## config.mk

```make
export PLATFORM = ihp-sg13g2
export DESIGN_NAME = phase_seq_monitor
export DESIGN_NICKNAME = d
export VERILOG_FILES = /design/src/rtl/phase_seq_monitor.sv
export SDC_FILE = /design/constraint.sdc
export NUM_CORES = 1
export LEC_CHECK = 0
export BUFFER_PORTS_ARGS = -buffer_cell sg13g2_buf_2
export CORE_AREA = 22 22 109 112
export DETAILED_ROUTE_END_ITERATION = 7
export DIE_AREA = 0 0 131 134
export PLACE_DENSITY = 0.76
export SLEW_MARGIN = 20
export SYNTH_ARGS = -nofsm -noshare
export SYNTH_HDL_FRONTEND = slang
export SYNTH_SLANG_ARGS = --single-unit
```

## constraint.sdc

```tcl
create_clock -name clk -period 1.6 [get_ports clk]
set_input_delay 0.24 -clock clk [delete_from_list [all_inputs] [get_ports clk]]
set_output_delay 0.24 -clock clk [all_outputs]
set_load 0.005 [all_outputs]
```

## src/rtl/phase_seq_monitor.sv

```systemverilog
// phase_seq_monitor
//   Downstream checker for a 4-output pulse divider. Watches the divider's
//   phase bus, verifies the ring order 0->1->2->3->0, counts complete
//   rotations and flags order, collision and stall faults.
//
//   Optional feature macro: PHASE_SEQ_MON_IRQ_EN
//     defined     : irq pulses one cycle when err rises or cycle_cnt wraps
//     not defined : irq is tied to 0 (port list unchanged)
//
// Ports
//   clk        in   1      rising-edge clock
//   reset      in   1      asynchronous, active-low
//   clr        in   1      synchronous clear of fault/count/timer, back to IDLE
//   phase_in   in   4      divider phase bus
//   locked     out  1      1 while tracking the ring
//   err        out  1      sticky fault flag
//   err_code   out  2      first fault: 00 none, 01 order, 10 stall, 11 collision
//   cur_phase  out  2      index of next expected phase
//   cycle_cnt  out  CNT_W  completed rotations (wraps)
//   irq        out  1      one-cycle event pulse
module phase_seq_monitor #(
    parameter int CNT_W   = 16,
    parameter int TO_W    = 10,
    parameter int TIMEOUT = 1023
) (
    input  logic             clk,
    input  logic             reset,
    input  logic             clr,
    input  logic [3:0]       phase_in,
    output logic             locked,
    output logic             err,
    output logic [1:0]       err_code,
    output logic [1:0]       cur_phase,
    output logic [CNT_W-1:0] cycle_cnt,
    output logic             irq
);

    typedef enum logic [1:0] {
        IDLE  = 2'd0,
        TRACK = 2'd1,
        FAULT = 2'd2
    } state_t;

    state_t          state;
    logic [3:0]      prev;
    logic [TO_W-1:0] timer;

    logic [3:0] rise;
    logic       multi;
    logic       hit;
    logic       in_track;
    logic       fault_ev;
    logic       stall_ev;

    assign rise     = phase_in & ~prev;
    // More than one bit set: clearing the lowest set bit leaves something.
    assign multi    = |(rise & (rise - 4'd1));
    // hit can only be true for a one-hot rise, so it never overlaps multi.
    assign hit      = (rise == (4'b0001 << cur_phase));
    assign in_track = (state == TRACK);
    // Any non-zero rise that is not the expected phase is a fault;
    // multi selects collision versus order for the code.
    assign fault_ev = in_track && (rise != 4'b0000) && !hit;
    assign stall_ev = in_track && (rise == 4'b0000) && (timer == TO_W'(TIMEOUT - 1));

    always_ff @(posedge clk or negedge reset) begin
        if (!reset) begin
            state     <= IDLE;
            prev      <= 4'b0000;
            timer     <= '0;
            locked    <= 1'b0;
            err       <= 1'b0;
            err_code  <= 2'b00;
            cur_phase <= 2'd0;
            cycle_cnt <= '0;
        end else begin
            // Edge history always follows the bus, even during clr, so a
            // level held across clr does not produce a stale rise later.
            prev <= phase_in;
            if (clr) begin
                state     <= IDLE;
                timer     <= '0;
                locked    <= 1'b0;
                err       <= 1'b0;
                err_code  <= 2'b00;
                cur_phase <= 2'd0;
                cycle_cnt <= '0;
            end else begin
                case (state)
                    IDLE: begin
                        if (rise == 4'b0001) begin
                            state     <= TRACK;
                            locked    <= 1'b1;
                            cur_phase <= 2'd1;
                            timer     <= '0;
                        end
                    end
                    TRACK: begin
                        if (fault_ev) begin
                            state  <= FAULT;
                            locked <= 1'b0;
                            err    <= 1'b1;
                            if (!err) err_code <= multi ? 2'b11 : 2'b01;
                        end else if (hit) begin
                            cur_phase <= cur_phase + 2'd1;
                            timer     <= '0;
                            if (cur_phase == 2'd3) cycle_cnt <= cycle_cnt + CNT_W'(1);
                        end else if (stall_ev) begin
                            state  <= IDLE;
                            locked <= 1'b0;
                            err    <= 1'b1;
                            timer  <= '0;
                            if (!err) err_code <= 2'b10;
                        end else begin
                            timer <= timer + TO_W'(1);
                        end
                    end
                    default: begin
                        // FAULT: parked until clr, all edges ignored.
                        state  <= FAULT;
                        locked <= 1'b0;
                    end
                endcase
            end
        end
    end

`ifdef PHASE_SEQ_MON_IRQ_EN
    logic wrap_ev;
    logic irq_ev;

    assign wrap_ev = in_track && hit && (cur_phase == 2'd3) && (cycle_cnt == '1);
    // err 0->1 and a wrap in the same cycle merge into one pulse.
    assign irq_ev  = !clr && ((!err && (fault_ev || stall_ev)) || wrap_ev);

    always_ff @(posedge clk or negedge reset) begin
        if (!reset) irq <= 1'b0;
        else        irq <= irq_ev;
    end
`else
    assign irq = 1'b0;
`endif

endmodule

```

## ihp-sg13g2_excerpts/config.mk

```make
# From ihp-sg13g2/config.mk (excerpt)
# The design's config.mk overrides what is set with ?=.
export DONT_USE_CELLS += \
sg13g2_lgcp_1 \
sg13g2_sighold \
sg13g2_slgcp_1 \
sg13g2_dfrbp_2
export MIN_ROUTING_LAYER    ?= Metal2
export MAX_ROUTING_LAYER    ?= Metal5
```

## ihp-sg13g2_excerpts/tech.lef

```lef
# From ihp-sg13g2/lef/sg13g2_tech.lef (excerpt)
LAYER Metal2
  TYPE ROUTING ;
  DIRECTION VERTICAL ;
  PITCH 0.48 ;
  WIDTH 0.20 ;
END Metal2
LAYER Metal3
  TYPE ROUTING ;
  DIRECTION HORIZONTAL ;
  PITCH 0.42 ;
  WIDTH 0.20 ;
END Metal3
LAYER Metal4
  TYPE ROUTING ;
  DIRECTION VERTICAL ;
  PITCH 0.48 ;
  WIDTH 0.20 ;
END Metal4
LAYER Metal5
  TYPE ROUTING ;
  DIRECTION HORIZONTAL ;
  PITCH 0.42 ;
  WIDTH 0.20 ;
END Metal5
# From ihp-sg13g2/lef/sg13g2_stdcell.lef (excerpt)
SITE CoreSite
  CLASS CORE ;
  SIZE 0.48 BY 3.78 ;
END CoreSite
```

## ihp-sg13g2_excerpts/setRC.tcl

```tcl
# From ihp-sg13g2/setRC.tcl (excerpt)
# Resistance in kohm and capacitance in pF, per um of wire. Final timing uses extracted values instead.
set_layer_rc -layer Metal2 -resistance 2.53519E-03 -capacitance 1.69121E-04
set_layer_rc -layer Metal3 -resistance 1.54329E-03 -capacitance 1.82832E-04
set_layer_rc -layer Metal4 -resistance 6.31424E-04 -capacitance 1.66454E-04
set_layer_rc -layer Metal5 -resistance 6.84051E-04 -capacitance 8.57431E-05
set_wire_rc -signal -resistance 2.07259E-03 -capacitance 1.73072E-04
set_wire_rc -clock -resistance 2.48603E-03 -capacitance 1.44812E-04
```

## ihp-sg13g2_excerpts/cells.lib

```liberty
/* Parts of the Liberty data used for synthesis and timing (excerpt, values as in the source). It
   holds, for a selection of cell families, the type with the most instances after synthesis of run
   1. It also covers part of the worst setup path after layout of run 1. Some of that path's arcs
   have their delay table, with only the index points near the path's slews and loads. Further
   tables are examples, with their first few index points only. Other cells, attributes and tables
   are omitted. */
/* ihp-sg13g2/lib/sg13g2_stdcell_typ_1p20V_25C.lib */
library (sg13g2_stdcell_typ_1p20V_25C) {
  delay_model : table_lookup;
  capacitive_load_unit (1,pf);
  leakage_power_unit : "1pW";
  time_unit : "1ns";
  voltage_unit : "1V";
  nom_temperature : 25;
  nom_voltage : 1.2;
  operating_conditions (sg13g2_stdcell_typ_1p20V_25C) {
    process : 1;
    temperature : 25;
    voltage : 1.2;
  }
  lu_table_template (TIMING_DELAY_7x7ds1) {
    variable_1 : input_net_transition;
    variable_2 : total_output_net_capacitance;
  }
  power_lut_template (passive_POWER_7x1ds1) {
    variable_1 : input_transition_time;
  }
  cell (sg13g2_a21oi_1) {
    area : 9.072;
    cell_leakage_power : 114.477;
    pin (Y) {
      direction : "output";
      function : "!((A1*A2)+B1)";
      timing () {
        related_pin : "A2";
        timing_sense : negative_unate;
        timing_type : combinational;
        cell_rise (TIMING_DELAY_7x7ds1) {
          index_1 ("0.0186, 0.0966");
          index_2 ("0.001, 0.0234, 0.039");
          values ( \
            "0.0549455, 0.186451, 0.276798", \
            "0.0831245, 0.219637, 0.310125" \
          );
        }
      }
    }
    pin (A1) {
      direction : "input";
      capacitance : 0.00301392;
    }
    pin (A2) {
      direction : "input";
      capacitance : 0.00304949;
    }
    pin (B1) {
      direction : "input";
      capacitance : 0.00287829;
    }
  }
  cell (sg13g2_dfrbpq_1) {
    area : 48.9888;
    cell_leakage_power : 510.516;
    pin (Q) {
      direction : "output";
      function : "IQ";
      timing () {
        related_pin : "CLK";
        timing_sense : non_unate;
        timing_type : rising_edge;
        cell_rise (TIMING_DELAY_7x7ds1) {
          index_1 ("0.0186, 0.0966");
          index_2 ("0.0234, 0.039");
          values ( \
            "0.221556, 0.264872", \
            "0.259702, 0.303134" \
          );
        }
      }
    }
    pin (CLK) {
      direction : "input";
      capacitance : 0.00276968;
      internal_power () {
        rise_power (passive_POWER_7x1ds1) {
          index_1 ("0.0186, 0.0966, 0.174");
          values ( \
            "0.0110468, 0.0106605, 0.0106869" \
          );
        }
      }
    }
    pin (D) {
      direction : "input";
      capacitance : 0.00141962;
    }
    pin (RESET_B) {
      direction : "input";
      capacitance : 0.00508666;
    }
    ff (IQ,IQN) {
      clear : "RESET_B'";
      clocked_on : "CLK";
      next_state : "D";
    }
  }
  cell (sg13g2_inv_1) {
    area : 5.4432;
    pin (Y) {
      direction : "output";
      function : "!(A)";
      timing () {
        related_pin : "A";
        timing_sense : negative_unate;
        timing_type : combinational;
        cell_fall (TIMING_DELAY_7x7ds1) {
          index_1 ("0.0966, 0.174, 0.3294");
          index_2 ("0.001, 0.0234");
          values ( \
            "0.0396842, 0.11785", \
            "0.0504068, 0.151895", \
            "0.0639681, 0.20284" \
          );
        }
      }
    }
    pin (A) {
      direction : "input";
      capacitance : 0.00286745;
    }
  }
  cell (sg13g2_nand2_1) {
    area : 7.2576;
    cell_leakage_power : 81.2456;
    pin (Y) {
      direction : "output";
      function : "!(A*B)";
    }
    pin (A) {
      direction : "input";
      capacitance : 0.00288593;
    }
    pin (B) {
      direction : "input";
      capacitance : 0.00297812;
    }
  }
  cell (sg13g2_nand4_1) {
    area : 10.8864;
    pin (Y) {
      direction : "output";
      function : "!(A*B*C*D)";
      timing () {
        related_pin : "B";
        timing_sense : negative_unate;
        timing_type : combinational;
        cell_fall (TIMING_DELAY_7x7ds1) {
          index_1 ("0.0186, 0.0966");
          index_2 ("0.001, 0.0234, 0.039");
          values ( \
            "0.0712232, 0.249198, 0.371532", \
            "0.0971045, 0.281225, 0.404159" \
          );
        }
      }
    }
    pin (A) {
      direction : "input";
      capacitance : 0.00287103;
    }
    pin (B) {
      direction : "input";
      capacitance : 0.00301034;
    }
    pin (C) {
      direction : "input";
      capacitance : 0.00302907;
    }
    pin (D) {
      direction : "input";
      capacitance : 0.00299934;
    }
  }
  cell (sg13g2_or3_1) {
    area : 12.7008;
    pin (X) {
      direction : "output";
      function : "(A+B+C)";
      timing () {
        related_pin : "B";
        timing_sense : positive_unate;
        timing_type : combinational;
        cell_fall (TIMING_DELAY_7x7ds1) {
          index_1 ("0.0186, 0.0966, 0.174");
          index_2 ("0.001, 0.0234");
          values ( \
            "0.128107, 0.203094", \
            "0.156272, 0.231527", \
            "0.177169, 0.254006" \
          );
        }
      }
    }
    pin (A) {
      direction : "input";
      capacitance : 0.00259423;
    }
    pin (B) {
      direction : "input";
      capacitance : 0.00252763;
    }
    pin (C) {
      direction : "input";
      capacitance : 0.00240308;
    }
  }
}
```

## Word-level counts from Yosys, hierarchy flattened

Cells that the tools add are included.

- Add/sub/neg operators: 4
- Equality and inequality tests: 14
- Shift-type cells: 1
- Mux-type cells: 40
- Bitwise operators: 3
- Reductions and logical operators: 20

Operator list:

| operator | count |
|---|---|
| 16-bit two-way mux | 5 |
| 10-bit two-way mux | 5 |
| 2-bit two-way mux | 16 |
| 10-bit one-hot mux with 2 select lines | 1 |
| 16-bit by 1-bit adder with 16-bit output (second input constant) | 1 |
| 3-bit inequality test (second input constant) | 4 |
| 10-bit by 1-bit adder with 10-bit output (second input constant) | 1 |
| 10-bit equality test (second input constant) | 1 |
| 1-bit two-way mux | 10 |
| 3-bit AND reduction | 3 |
| 4-bit bitwise AND | 2 |
| 2-bit one-hot mux with 2 select lines | 2 |
| 4-bit AND reduction | 2 |
| 2-bit nonzero test | 3 |
| 3-bit nonzero test | 2 |
| 5-bit AND reduction | 1 |
| 4-bit by 1-bit equality test with 1-bit output (second input constant) | 1 |
| 4-bit equality test | 1 |
| 1-bit logical AND | 4 |
| 4-bit zero test | 1 |
| 4-bit by 2-bit inequality test with 1-bit output (second input constant) | 1 |
| 4-bit by 3-bit inequality test with 1-bit output (second input constant) | 1 |
| 4-bit inequality test (second input constant) | 1 |
| 4-bit inverter | 1 |
| other kinds (12) | 12 |

- Register bits after elaboration: 38
- Input bits: 7
- Output and inout bits: 23
- Logic and storage cells: 90

## Depth between registers and ports, before layout

Gate-level depths: netlist of run 1.

- Depth in word-level cells: 10
- Mapped depth: 8

## Worst setup path after synthesis of run 1

OpenSTA, ideal clock, no wires.

- Kind: input to register
- From: input port phase_in[3]
- To: register timer[0]
- Setup time: 0.124 ns
- Arrival: 1.215 ns
- Data required time: 1.476 ns
- Setup slack: 0.262 ns
- Stages: 7
- Cell sequence: nor2b_2 mux2_1 a221oi_1 buf_2 or3_1 mux2_1 a21oi_1

- Word-level cells in the longest chain between the ends: 9
- Elaborated cells between the ends (all ways): 18

RTL lines:

| item | RTL line | RTL |
|---|---|---|
| start, declared | 29 | `input logic [3:0] phase_in,` |
| 4-bit bitwise AND * | 55 | `assign rise = phase_in & ~prev;` |
| 4-bit zero test | 64 | `assign stall_ev = in_track && (rise == 4'b0000) && (timer == TO_W'(TIMEOUT - 1));` |
| 1-bit logical AND (2 in series) | 64 |  |
| 10-bit two-way mux | 108 | `end else if (stall_ev) begin` |
| 10-bit two-way mux | 104 | `end else if (hit) begin` |
| 10-bit two-way mux | 99 | `if (fault_ev) begin` |
| 10-bit one-hot mux with 2 select lines | 89 | `case (state)` |
| 10-bit two-way mux | 80 | `if (clr) begin` |
| end signal, assigned | 115 | `timer <= timer + TO_W'(1);` |
| end, declared | 46 | `logic [TO_W-1:0] timer;` |

Every way passes the cells marked *; elsewhere a longest branch is shown, timed or not. The select of a mux whose other input is x is not followed.
A chain may end at the register's enable or synchronous reset.

## Final worst setup path of run 1

- From: register cur_phase[1]
- To: register cycle_cnt[13]

- Word-level cells in the longest chain between the ends: 6
- Elaborated cells between the ends (all ways): 9

RTL lines:

| item | RTL line | RTL |
|---|---|---|
| start, declared | 33 | `output logic [1:0] cur_phase,` |
| start signal, assigned | 105 | `cur_phase <= cur_phase + 2'd1;` |
| 1-bit by 2-bit << shifter with 4-bit output | 59 | `assign hit = (rise == (4'b0001 << cur_phase));` |
| 4-bit equality test | 59 |  |
| 1-bit zero test | 63 | `assign fault_ev = in_track && (rise != 4'b0000) && !hit;` |
| 1-bit logical AND | 63 |  |
| 2-bit inequality test (no line) | n/a |  |
| 4-bit AND reduction (no line) * | n/a |  |
| end signal, assigned | 107 | `if (cur_phase == 2'd3) cycle_cnt <= cycle_cnt + CNT_W'(1);` |
| end, declared | 34 | `output logic [CNT_W-1:0] cycle_cnt,` |

Every way passes the cells marked *; elsewhere a longest branch is shown, timed or not.

## The excerpt's cells in the synthesized netlist of run 1

Cells by type:

| library cell | count | area (um^2) |
|---|---|---|
| dfrbpq_1 | 37 | 1812.6 |
| a21oi_1 | 29 | 263.1 |
| nand2_1 | 21 | 152.4 |
| or3_1 | 19 | 241.3 |
| inv_1 | 12 | 65.3 |
| nand4_1 | 8 | 87.1 |
| types not in the excerpt (25) | 133 | 1433.4 |
| total | 259 | 4055.2 |

## Slew, load and delay along the final worst setup path of run 1

Extracted parasitics: loads include the wires, and delays are computed at the effective capacitance, not at the whole load.

- Kind: register to register
- Clock arrival at the launching flip-flop: 0.2169 ns

Arcs:

| library cell | pins | edge in and out | input wire delay (ns) | input transition (ns) | fanout | output load (pF) | arc delay (ns) |
|---|---|---|---|---|---|---|---|
| dfrbpq_1 | CLK to Q | rise to rise | 0.0000 | 0.0391 | 6 | 0.0246 | 0.2347 |
| inv_1 | A to Y | rise to fall | 0.0004 | 0.1058 | 3 | 0.0135 | 0.0862 |
| nor4_1 | A to Y | fall to rise | 0.0001 | 0.0644 | 2 | 0.0083 | 0.2175 |
| a21o_2 | B1 to X | rise to rise | 0.0001 | 0.1945 | 6 | 0.0258 | 0.1623 |
| nand4_1 | B to Y | rise to fall | 0.0003 | 0.0678 | 1 | 0.0120 | 0.1764 |
| buf_8 | A to X | fall to fall | 0.0002 | 0.1642 | 8 | 0.0335 | 0.1337 |
| buf_2 | A to X | fall to fall | 0.0006 | 0.0328 | 8 | 0.0332 | 0.1109 |
| or3_1 | B to X | fall to fall | 0.0004 | 0.0629 | 1 | 0.0043 | 0.1551 |
| a21oi_1 | A2 to Y | fall to rise | 0.0000 | 0.0378 | 1 | 0.0030 | 0.0736 |

- Arrival: 1.5695 ns
- Data required time: 1.6938 ns
- Setup slack: 0.1243 ns

==> results of run 1 <==
cell type report:
cell class / instances / area, um2 / share of cell area [%]
clock buffer: 9 / 130.6 / 2.873
tie: 1 / 7.258 / 0.1596
inverter: 12 / 65.32 / 1.437
timing repair buffer: 57 / 499.0 / 10.97
clock inverter: 3 / 16.33 / 0.3591
sequential: 37 / 1813 / 39.86
multi-input combinational: 196 / 2016 / 44.33
per-stage QoR:
stage	utilization, %	setup WS (ns)
floorplan	-	0.2615
global placement	58.25	0.07543
detailed placement	58.25	0.05041
CTS	60.20	0.1421
global route	60.20	0.02143
finish	60.20	0.1243
power groups by stage:
stage	registers [uW]	logic, uW	clock network (uW)
floorplan	1290	72.0	0
global placement	1290	123	0
detailed placement	1290	125	0
CTS	1270	126	435
global route	1270	139	470
finish	1270	125	421
cells in the mapped netlist, drive strengths merged:
library cell / number
dfrbpq: 37
a21oi: 29
nand2: 21
nand3: 20
or3: 19
o21ai: 17
buf: 13
inv: 12
nor2: 12
nor2b: 11
a21o: 10
mux2: 8
nand4: 8
nor3: 7
and2: 5
a221oi: 4
and4: 4
nand2b: 4
nor4: 4
or2: 4
or4: 4
and3: 2
nand3b: 1
tielo: 1
xnor2: 1
xor2: 1
layer usage:
metal | global-route usage [%] | part of all wire, % | routed length, um | up-vias
Metal1 | - | - | - | 1071
Metal2 | 15.18 | 56 | 3876 | 890
Metal3 | 8.541 | 42 | 2905 | 34
Metal4 | 0 | 2.2 | 150 | 0
Metal5 | 0 | 0 | 0 | -
flip-flops by register name (all words and copies together), names as in the netlist:
signal and cells:
cycle_cnt 16, timer 10, prev 4, cur_phase 2, err_code 2, state 2, err 1
worst reg2reg max path, stage by stage (launching register included):
cell,delay [ns]
dfrbpq_1,0.23
inv_1,0.09
nor4_1,0.22
a21o_2,0.16
nand4_1,0.18
buf_8,0.13
buf_2,0.11
or3_1,0.16
a21oi_1,0.07
logic make-up after synthesis:
kind of cell	after synthesis	share of synthesized area [%]
buffers and inverters	25	5.414
XOR/XNOR	2	0.7159
AND/OR/NAND/NOR	126	30.47
AO/OA/AOI/OAI	60	14.94
multiplexers	8	3.579
other	1	0.1790
flip-flops	37	44.70
final timing paths:
check / from / endpoint / cells after the start / slack (ns)
worst max register to register: cur_phase[1]$_DFFE_PN0P_ / cycle_cnt[13]$_DFFE_PN0P_ / 8 / 0.12
worst min-delay path: phase_in[3] / prev[3]$_DFF_PN0_ / 1 / 0.11
max in group asynchronous: reset / prev[0]$_DFF_PN0_ / 3 / 0.91
worst max-delay path: cur_phase[1]$_DFFE_PN0P_ / cycle_cnt[13]$_DFFE_PN0P_ / 8 / 0.12
min in group asynchronous: reset / cycle_cnt[4]$_DFFE_PN0P_ / 1 / 0.27
worst min register to register: err_code[1]$_DFFE_PN0P_ / err_code[1]$_DFFE_PN0P_ / 2 / 0.31
==> run summary, run 1 <==
Max-fanout violation count -> 0
Most common cell after layout, fill and taps aside -> dfrbpq_1
Worst-Margin Slew -> 0.3264 ns
Ratio of cells with drive above 1 in the final layout -> 14.60%
Distinct cells, synth -> 31
Setup TNS -> 0 ns
Combinational share of power -> 6.9%
CP max stage delay -> 0.23 ns
Largest net degree at the start of global routing -> 9
Post-layout minimum cycle time -> 1.476 ns
Reg power frac -> 70.0%
Yosys reg bits -> 37
Top-area cell type share of the netlist area -> 44.70%
YS warnings -> 1
Root Driver -> buf_4
CP Max Fanout -> 8
Inst Count DP -> 303
CP max-delay cell -> dfrbpq_1
Cts bufs inserted -> 9
CTS tree -> done
Die Height -> 134 um
Clock power frac -> 23.1%
CTS sink cnt -> 37
Initial DRC Count -> 140
Vias -> 1,995
Initial antenna violation count -> 0
Die ar. -> 0.01755 mm2
Initial core utilization -> 53.69%
Post-cts gate resize count -> 0
Initial DRT Pass Iterations -> 4
NetSw -> 294.3 uW
Layout Nets -> 321
Pleak -> 0.2067 uW
Antenna cells -> 0
Worst Setup End Kind -> flip-flop
Hold-fix buffers, CTS -> 0
CP delay by family, top -> simple AND/OR/NAND/NOR gates
Tap Count -> 0
WP data arrival -> 1.57 ns
Startpoint Class -> flip-flop
Worst-Skew Late Latency -> 0.22 ns
Synth top area cells -> dfrbpq_1 (45%), a21oi_1 (6.5%), or3_1 (6.0%), nand3_1 (4.5%), o21ai_1 (3.8%)
Mapped Area -> 0.004055 mm2
Hold Slack -> 0.1127 ns
Number of global-route vias before repair -> 2,021
Peak VDD IR -> 4.750 mV
Synthesized area per cell -> 15.66 um2
Fin. Hold Viols -> 0
Antenna-violating nets left -> 0
I/O Buffers -> 28
Die X -> 131 um
Clock-pin slew on the worst setup and hold paths -> 0.04 ns
Syn-to-layout area delta -> 12.13%
Final setup fails -> 0
CORE AREA -> 0.007553 mm2
Cell taking the most area after synthesis -> dfrbpq_1
Row count -> 23
Wirelength per Cell -> 22.01 um
Routed wire length -> 6932 um
Total gr overflow -> 0
DPL Wire Length -> 5254 um
Buffers & Inverters on Critical Path -> 3
Sw frac -> 16.17%
Remaining DRCs -> 0
Slew margin rel. -> 86.98%
Post-CTS Setup Bufs -> 0
Post-route non-filler standard cell count -> 315
Mapped Nets -> 266
Run status -> finished clean
RSZ-0062 raised after global routing -> false
Most frequent cells in the layout -> dfrbpq_1 (37), buf_2 (30), a21oi_1 (29)
# fillers -> 406
PwrDens -> 400.2 mW/mm2
Cells after Synth -> 259
Min-Delay Path Class -> in2reg
Final Max Slew Viols -> 0
H-tree depth -> 3
Area after DPL -> 0.004400 mm2
DR vias/cell -> 6.333
Sequential area share after synthesis -> 44.70%
Crit path kind -> reg2reg
Tcrit/Tclk final -> 92.23%
Worst clock skew -> 0.003459 ns
Maximum clock frequency -> 677.6 MHz
First-pass GRT wire length -> 11,630 um
# IOs -> 30
Number of max-cap violations -> 0
Final instance area -> 0.004547 mm2
Clock Tree Buf Depth -> 2
Internal power -> 1525 uW
Critical-path cell list -> inv_1 > nor4_1 > a21o_2 > nand4_1 > buf_8 > buf_2 > or3_1 > a21oi_1
Tot Pwr -> 1820 uW
Global-route usage over all layers -> 5.702%
Worst endpoint required time -> 1.69 ns
GP Congestion -> 0.5024
No activity file was read; power rests on OpenSTA's default activity.
==> run 2: changes to the inputs <==
Settings changed: CTS_BUF_LIST set to sg13g2_buf_8.
==> run 2 against run 1 <==
- via count down 0.25%
- register-to-register slack hardly changed
- non-clock buffer count unchanged
- sequential share of layout area is 0.70 points lower
- sequential cell count is the same
- worst setup slack improved by 0.0028 ns
- global-route usage barely moved
- clock power up 58%
- combinational power about the same
- hold slack gained 0.054 ns
- critical endpoint unchanged
==> run summary, run 2 (synthesis results as in run 1) <==
Run status -> finished clean
Remaining DRCs -> 0
Die Height -> 134 um
RSZ-0062 raised after global routing -> false
Die X -> 131 um
WP data arrival -> 1.51 ns
Wirelength per Cell -> 21.92 um
Worst setup path startpoint -> cur_phase[1]$_DFFE_PN0P_
Syn-to-layout area delta -> 14.14%
Pleak -> 0.2048 uW
Worst endpoint required time -> 1.64 ns
Internal power -> 1736 uW
Initial DRT Pass Iterations -> 4
Worst-Margin Slew -> 0.3267 ns
Initial DRC Count -> 116
Tcrit/Tclk final -> 92.05%
Tap Count -> 0
Worst-Skew Late Latency -> 0.17 ns
Min-Delay Path Class -> in2reg
Cts bufs inserted -> 9
Most common cell after layout, fill and taps aside -> dfrbpq_1
Max-fanout violation count -> 0
Post-cts gate resize count -> 0
Routed wire length -> 6905 um
Root Driver -> buf_8
Initial antenna violation count -> 0
Global-route usage over all layers -> 5.667%
Setup TNS -> 0 ns
DR vias/cell -> 6.317
Initial core utilization -> 53.69%
Most frequent cells in the layout -> dfrbpq_1 (37), buf_2 (30), a21oi_1 (29)
Row count -> 23
PwrDens -> 446.5 mW/mm2
Sw frac -> 16.01%
Fin. Hold Viols -> 0
Vias -> 1,990
Clock-pin slew on the worst setup and hold paths -> 0.03 ns
Total gr overflow -> 0
Most flops, register -> cycle_cnt
CORE AREA -> 0.007553 mm2
Number of max-cap violations -> 0
Hold-fix buffers, CTS -> 0
Combinational share of power -> 6.1%
Antenna-violating nets left -> 0
CTS sink cnt -> 37
CP Max Fanout -> 8
Largest register FFs -> 16
NetSw -> 330.9 uW
R2R Setup Slk -> 0.13 ns
Post-CTS Setup Bufs -> 0
Crit path kind -> reg2reg
Reg-to-reg endpoint -> cycle_cnt[13]$_DFFE_PN0P_
Layout Nets -> 321
H-tree depth -> 3
DPL Wire Length -> 5254 um
Worst Setup End Kind -> flip-flop
Crit path to -> cycle_cnt[13]$_DFFE_PN0P_
Tot Pwr -> 2067 uW
Clock power frac -> 32.1%
Peak VDD IR -> 5.410 mV
Clock Tree Buf Depth -> 2
Startpoint Class -> flip-flop
Ratio of cells with drive above 1 in the final layout -> 14.60%
Post-layout minimum cycle time -> 1.473 ns
Number of global-route vias before repair -> 2,019
Worst clock skew -> 0.001941 ns
Worst R2R Path Depth -> 8
CTS tree -> done
Die ar. -> 0.01755 mm2
I/O Buffers -> 28
Slew margin rel. -> 86.97%
Final setup fails -> 0
Reg power frac -> 61.8%
Maximum clock frequency -> 679.0 MHz
First-pass GRT wire length -> 11,570 um
Hold Slack -> 0.1663 ns
Antenna cells -> 0
# IOs -> 30
Top flop regs -> cycle_cnt x16, timer x10, prev x4
Final Max Slew Viols -> 0
Largest net degree at the start of global routing -> 9
Worst reg2reg path startpoint -> cur_phase[1]$_DFFE_PN0P_
GP Congestion -> 0.5024
## run 2: worst max-delay path: stages, from the launching register on
cell,delay [ns]
dfrbpq_1,0.23
inv_1,0.09
nor4_1,0.22
a21o_2,0.16
nand4_1,0.18
buf_8,0.13
buf_2,0.11
or3_1,0.15
a21oi_1,0.08
## run 2: power by group through the flow
stage                     clock network, uW  registers, uW  logic (uW)
after floorplan                           0           1290        72.0
after global placement                    0           1290         123
after detailed placement                  0           1290         125
after CTS                               675           1280         126
after global routing                    713           1280         139
final                                   664           1280         125
## run 2: how the worst min path moves through the flow
stage / startpoint / to / slack [ns] / depth (start not counted)
6_report: phase_in[3] / prev[3]$_DFF_PN0_ / 0.17 / 1
5_1_grt: phase_in[3] / prev[3]$_DFF_PN0_ / 0.15 / 1
4_1_cts: phase_in[1] / prev[1]$_DFF_PN0_ / 0.16 / 1
3_5_place_dp: err_code[1]$_DFFE_PN0P_ / err_code[1]$_DFFE_PN0P_ / 0.30 / 2
3_3_place_gp: err_code[1]$_DFFE_PN0P_ / err_code[1]$_DFFE_PN0P_ / 0.30 / 2
2_1_floorplan: phase_in[0] / prev[0]$_DFF_PN0_ / 0.27 / 0
## run 2: metal layers
layer | routed length (um) | part of all wire, % | track usage, %
Metal2 | 3936 | 57 | 14.99
Metal3 | 2869 | 42 | 8.561
Metal4 | 100 | 1.4 | 0
Metal5 | 0 | 0 | 0
## run 2: final cells by class
type | instances | area [um2]
sequential | 37 | 1813
fill | 401 | 2925
clock inverter | 3 | 16.33
clock buffer | 9 | 212.3
timing repair buffer | 57 | 499.0
multi-input combinational | 196 | 2016
inverter | 12 | 65.32
tie | 1 | 7.258
## run 2: stage by stage
stage | cells | setup slack (ns) | area, um2 | utilization (%)
after global placement | 303 | 0.07543 | 4400 | 58.25
after global routing | 315 | 0.02762 | 4629 | 61.28
final | 315 | 0.1271 | 4629 | 61.28
after CTS | 315 | 0.1478 | 4629 | 61.28
after detailed placement | 303 | 0.05041 | 4400 | 58.25
after floorplan | 259 | 0.2615 | 4055 | -
==> run 3: changes to the inputs <==
Settings changed: ABC_AREA set to 1, CORE_AREA 22 22 109 112 to 22 22 103 106, DIE_AREA 0 0 131 134 to 0 0 125 128, PLACE_DENSITY 0.76 to 0.77.
==> run 3 against run 2 <==
- clock power rose by 0.9%
- sequential cell count did not move
- global-route usage fell by 0.39 points
- via count fell by 19%
- routed wire length fell by 17%
- clock skew rose by 0.00081 ns
- worst setup slack got worse by 0.020 ns
- critical path type unchanged
- critical endpoint is now cycle_cnt[9]$_DFFE_PN0P_
- largest cell class is now registers
- highest routed layer unchanged
==> run summary, run 3 <==
# IOs -> 30
Most frequent cells in the layout -> nand2_1 (53), dfrbpq_1 (36), inv_1 (29), buf_2 (29), buf_1 (22)
Min-Delay Path Class -> in2reg
Cell taking the most area after synthesis -> dfrbpq_1
YS warnings -> 1
Critical-path cell list -> nand2_1 > xnor2_1 > nand4_1 > buf_1 > nor3_2 > inv_1 > nor3_1 > nor2_1 > nor3_1
Clock-pin slew on the worst setup and hold paths -> 0.03 ns
Hold-fix buffers, CTS -> 0
Startpoint Class -> flip-flop
Crit path kind -> reg2reg
NetSw -> 506.3 uW
Row count -> 22
Wirelength per Cell -> 19.59 um
Routed Metal3 length -> 2443 um
Run status -> finished clean
Combinational share of power -> 13.9%
WP data arrival -> 1.53 ns
Most common cell after layout, fill and taps aside -> nand2_1
Synthesized area per cell -> 14.85 um2
Peak VDD IR -> 9.388 mV
# fillers -> 378
Count leader, synth -> nand2_1
Largest net degree at the start of global routing -> 9
Metal2 Wirelength -> 3156 um
Reg power frac -> 58.3%
Tap Count -> 0
CP Max Fanout -> 7
CP delay by family, top -> simple AND/OR/NAND/NOR gates
CTS sink cnt -> 37
Hold Slack -> 0.1642 ns
Fin. Hold Viols -> 0
H-tree depth -> 3
Die Height -> 128 um
Internal power -> 1910 uW
Worst-Skew Late Latency -> 0.17 ns
GP Congestion -> 0.5005
Cts bufs inserted -> 9
CORE AREA -> 0.006706 mm2
Most flops, register -> cycle_cnt
Worst setup path startpoint -> cur_phase[1]$_DFFE_PN0P_
Remaining DRCs -> 0
Worst clock skew -> 0.002747 ns
Buffers & Inverters on Critical Path -> 2
Worst-Margin Slew -> 0.2171 ns
Sw frac -> 20.95%
Top-area cell type share of the netlist area -> 51.71%
Inst Count DP -> 277
Post-layout minimum cycle time -> 1.492 ns
Root Driver -> buf_8
Final Max Slew Viols -> 0
Worst endpoint required time -> 1.64 ns
Sequential area share after synthesis -> 51.71%
Die X -> 125 um
CP dominant cell by count -> nor3_1
Worst reg2reg path startpoint -> cur_phase[1]$_DFFE_PN0P_
Syn-to-layout area delta -> 18.06%
Post-synth top cells -> nand2_1 (53), dfrbpq_1 (37), inv_1 (26)
Initial antenna violation count -> 0
Initial core utilization -> 52.27%
Initial DRC Count -> 100
Post-route non-filler standard cell count -> 294
Total gr overflow -> 0
Distinct cells, synth -> 25
Layout Nets -> 300
Cells after Synth -> 236
Initial DRT Pass Iterations -> 4
Ratio of cells with drive above 1 in the final layout -> 16.33%
Final Util -> 61.72%
Clock power frac -> 27.7%
Post-synth top flop -> dfrbpq_1
Top flop regs -> cycle_cnt x16, timer x10, prev x4
Die ar. -> 0.01600 mm2
Metal4 WL -> 159 um
Mapped Area -> 0.003505 mm2
CTS tree -> done
Synth top area cells -> dfrbpq_1 (52%), nand2_1 (11%), o21ai_1 (5.2%), inv_1 (4.0%), nor2_1 (3.9%)
Max-fanout violation count -> 0
Pleak -> 0.1772 uW
CP max stage delay -> 0.24 ns
Number of global-route vias before repair -> 1,619
R2R Setup Slk -> 0.11 ns
Min-delay src -> phase_in[0]
Number of max-cap violations -> 0
Tcrit/Tclk final -> 93.28%
DR vias/cell -> 5.473
Vias -> 1,609
Clock Tree Buf Depth -> 2
Final setup fails -> 0
Worst Setup End Kind -> flip-flop
Slew margin rel. -> 91.34%
DPL Wire Length -> 4446 um
Global-route usage over all layers -> 5.275%
Yosys reg bits -> 37
I/O Buffers -> 28
Maximum clock frequency -> 670.0 MHz
Antenna-violating nets left -> 0
Routed wire length -> 5759 um
PwrDens -> 583.9 mW/mm2
Largest register FFs -> 16
Tot Pwr -> 2417 uW
Antenna cells -> 0
CP max-delay cell -> dfrbpq_1
First-pass GRT wire length -> 9280 um
Mapped Nets -> 243
-- run 3: cell count changes after synthesis, moves of 5 or more --
cell | previous run | this run
a21o_1 | 8 | 3
xnor2_1 | 1 | 7
nand2_1 | 21 | 53
nor2_1 | 12 | 19
a21oi_1 | 29 | 9
mux2_1 | 8 | 0
inv_1 | 12 | 26
or3_1 | 19 | 0
nand3_1 | 20 | 8
nor3_1 | 7 | 15
-- run 3: what timing repair did --
action,4_1_cts,5_1_grt
setup buffers,0,5
hold endpoints to repair,0,0
setup endpoints to repair,0,12
resized for setup,0,6
-- run 3: worst paths after layout --
check	end	depth (start not counted)
max reg2reg	cycle_cnt[9]$_DFFE_PN0P_	9
max	cycle_cnt[9]$_DFFE_PN0P_	9
min in group asynchronous	prev[0]$_DFF_PN0_	1
min	prev[0]$_DFF_PN0_	1
max in group asynchronous	cycle_cnt[10]$_DFFE_PN0P_	3
min reg2reg	err_code[1]$_DFFE_PN0P_	2
-- run 3: kinds of logic (layout without fill, tap and decap cells) --
family | after synthesis | after routing | synth area share, %
xor gates and xnor gates | 11 | 11 | 4.555
AOI/OAI and AO/OA | 33 | 33 | 9.006
DFF | 37 | 37 | 51.71
and+or+nand+nor | 121 | 121 | 28.62
other | 1 | 1 | 0.2070
buffers and inverters | 33 | 91 | 5.901
-- run 3: per-stage QoR --
stage	TNS, ns	cell area, um2	setup slack, ns
after global placement	0	3843	0.07190
after global routing	-0.01512	4139	-0.01388
after floorplan	0	3505	0.2839
final	0	4139	0.1076
after CTS	0	4072	0.09896
after detailed placement	0	3843	0.03841
-- run 3: cell type report --
cell class | count | area (um2) | share of cell area [%]
Sequential cell | 37 | 1814 | 43.84
Multi-Input combinational cell | 165 | 1493 | 36.08
Timing Repair Buffer | 52 | 446.3 | 10.78
Clock buffer | 9 | 212.3 | 5.129
Inverter | 27 | 148.8 | 3.595
Clock inverter | 3 | 16.33 | 0.3946
Tie cell | 1 | 7.258 | 0.1754
-- run 3: worst register-to-register path: stages, from the launching register on --
cell	delay, ns
dfrbpq_1	0.24
nand2_1	0.13
xnor2_1	0.11
nand4_1	0.16
buf_1	0.11
nor3_2	0.18
inv_1	0.15
nor3_1	0.16
nor2_1	0.06
nor3_1	0.08
-- run 3: power groups by stage --
stage | clock network [uW] | logic [uW] | registers (uW)
3_3_place_gp | 0 | 330 | 1420
3_5_place_dp | 0 | 331 | 1420
2_1_floorplan | 0 | 223 | 1410
6_report | 670 | 337 | 1410
4_1_cts | 684 | 333 | 1410
5_1_grt | 718 | 387 | 1420
-- run 3: routing by layer --
| metal | vias to the layer above | track usage, % | share of wire, % |
|---|---|---|---|
| Metal2 | 679 | 14.42 | 55 |
| Metal5 | - | 0 | 0 |
| Metal3 | 21 | 7.655 | 42 |
| Metal4 | 0 | 0 | 2.8 |
| Metal1 | 909 | - | - |
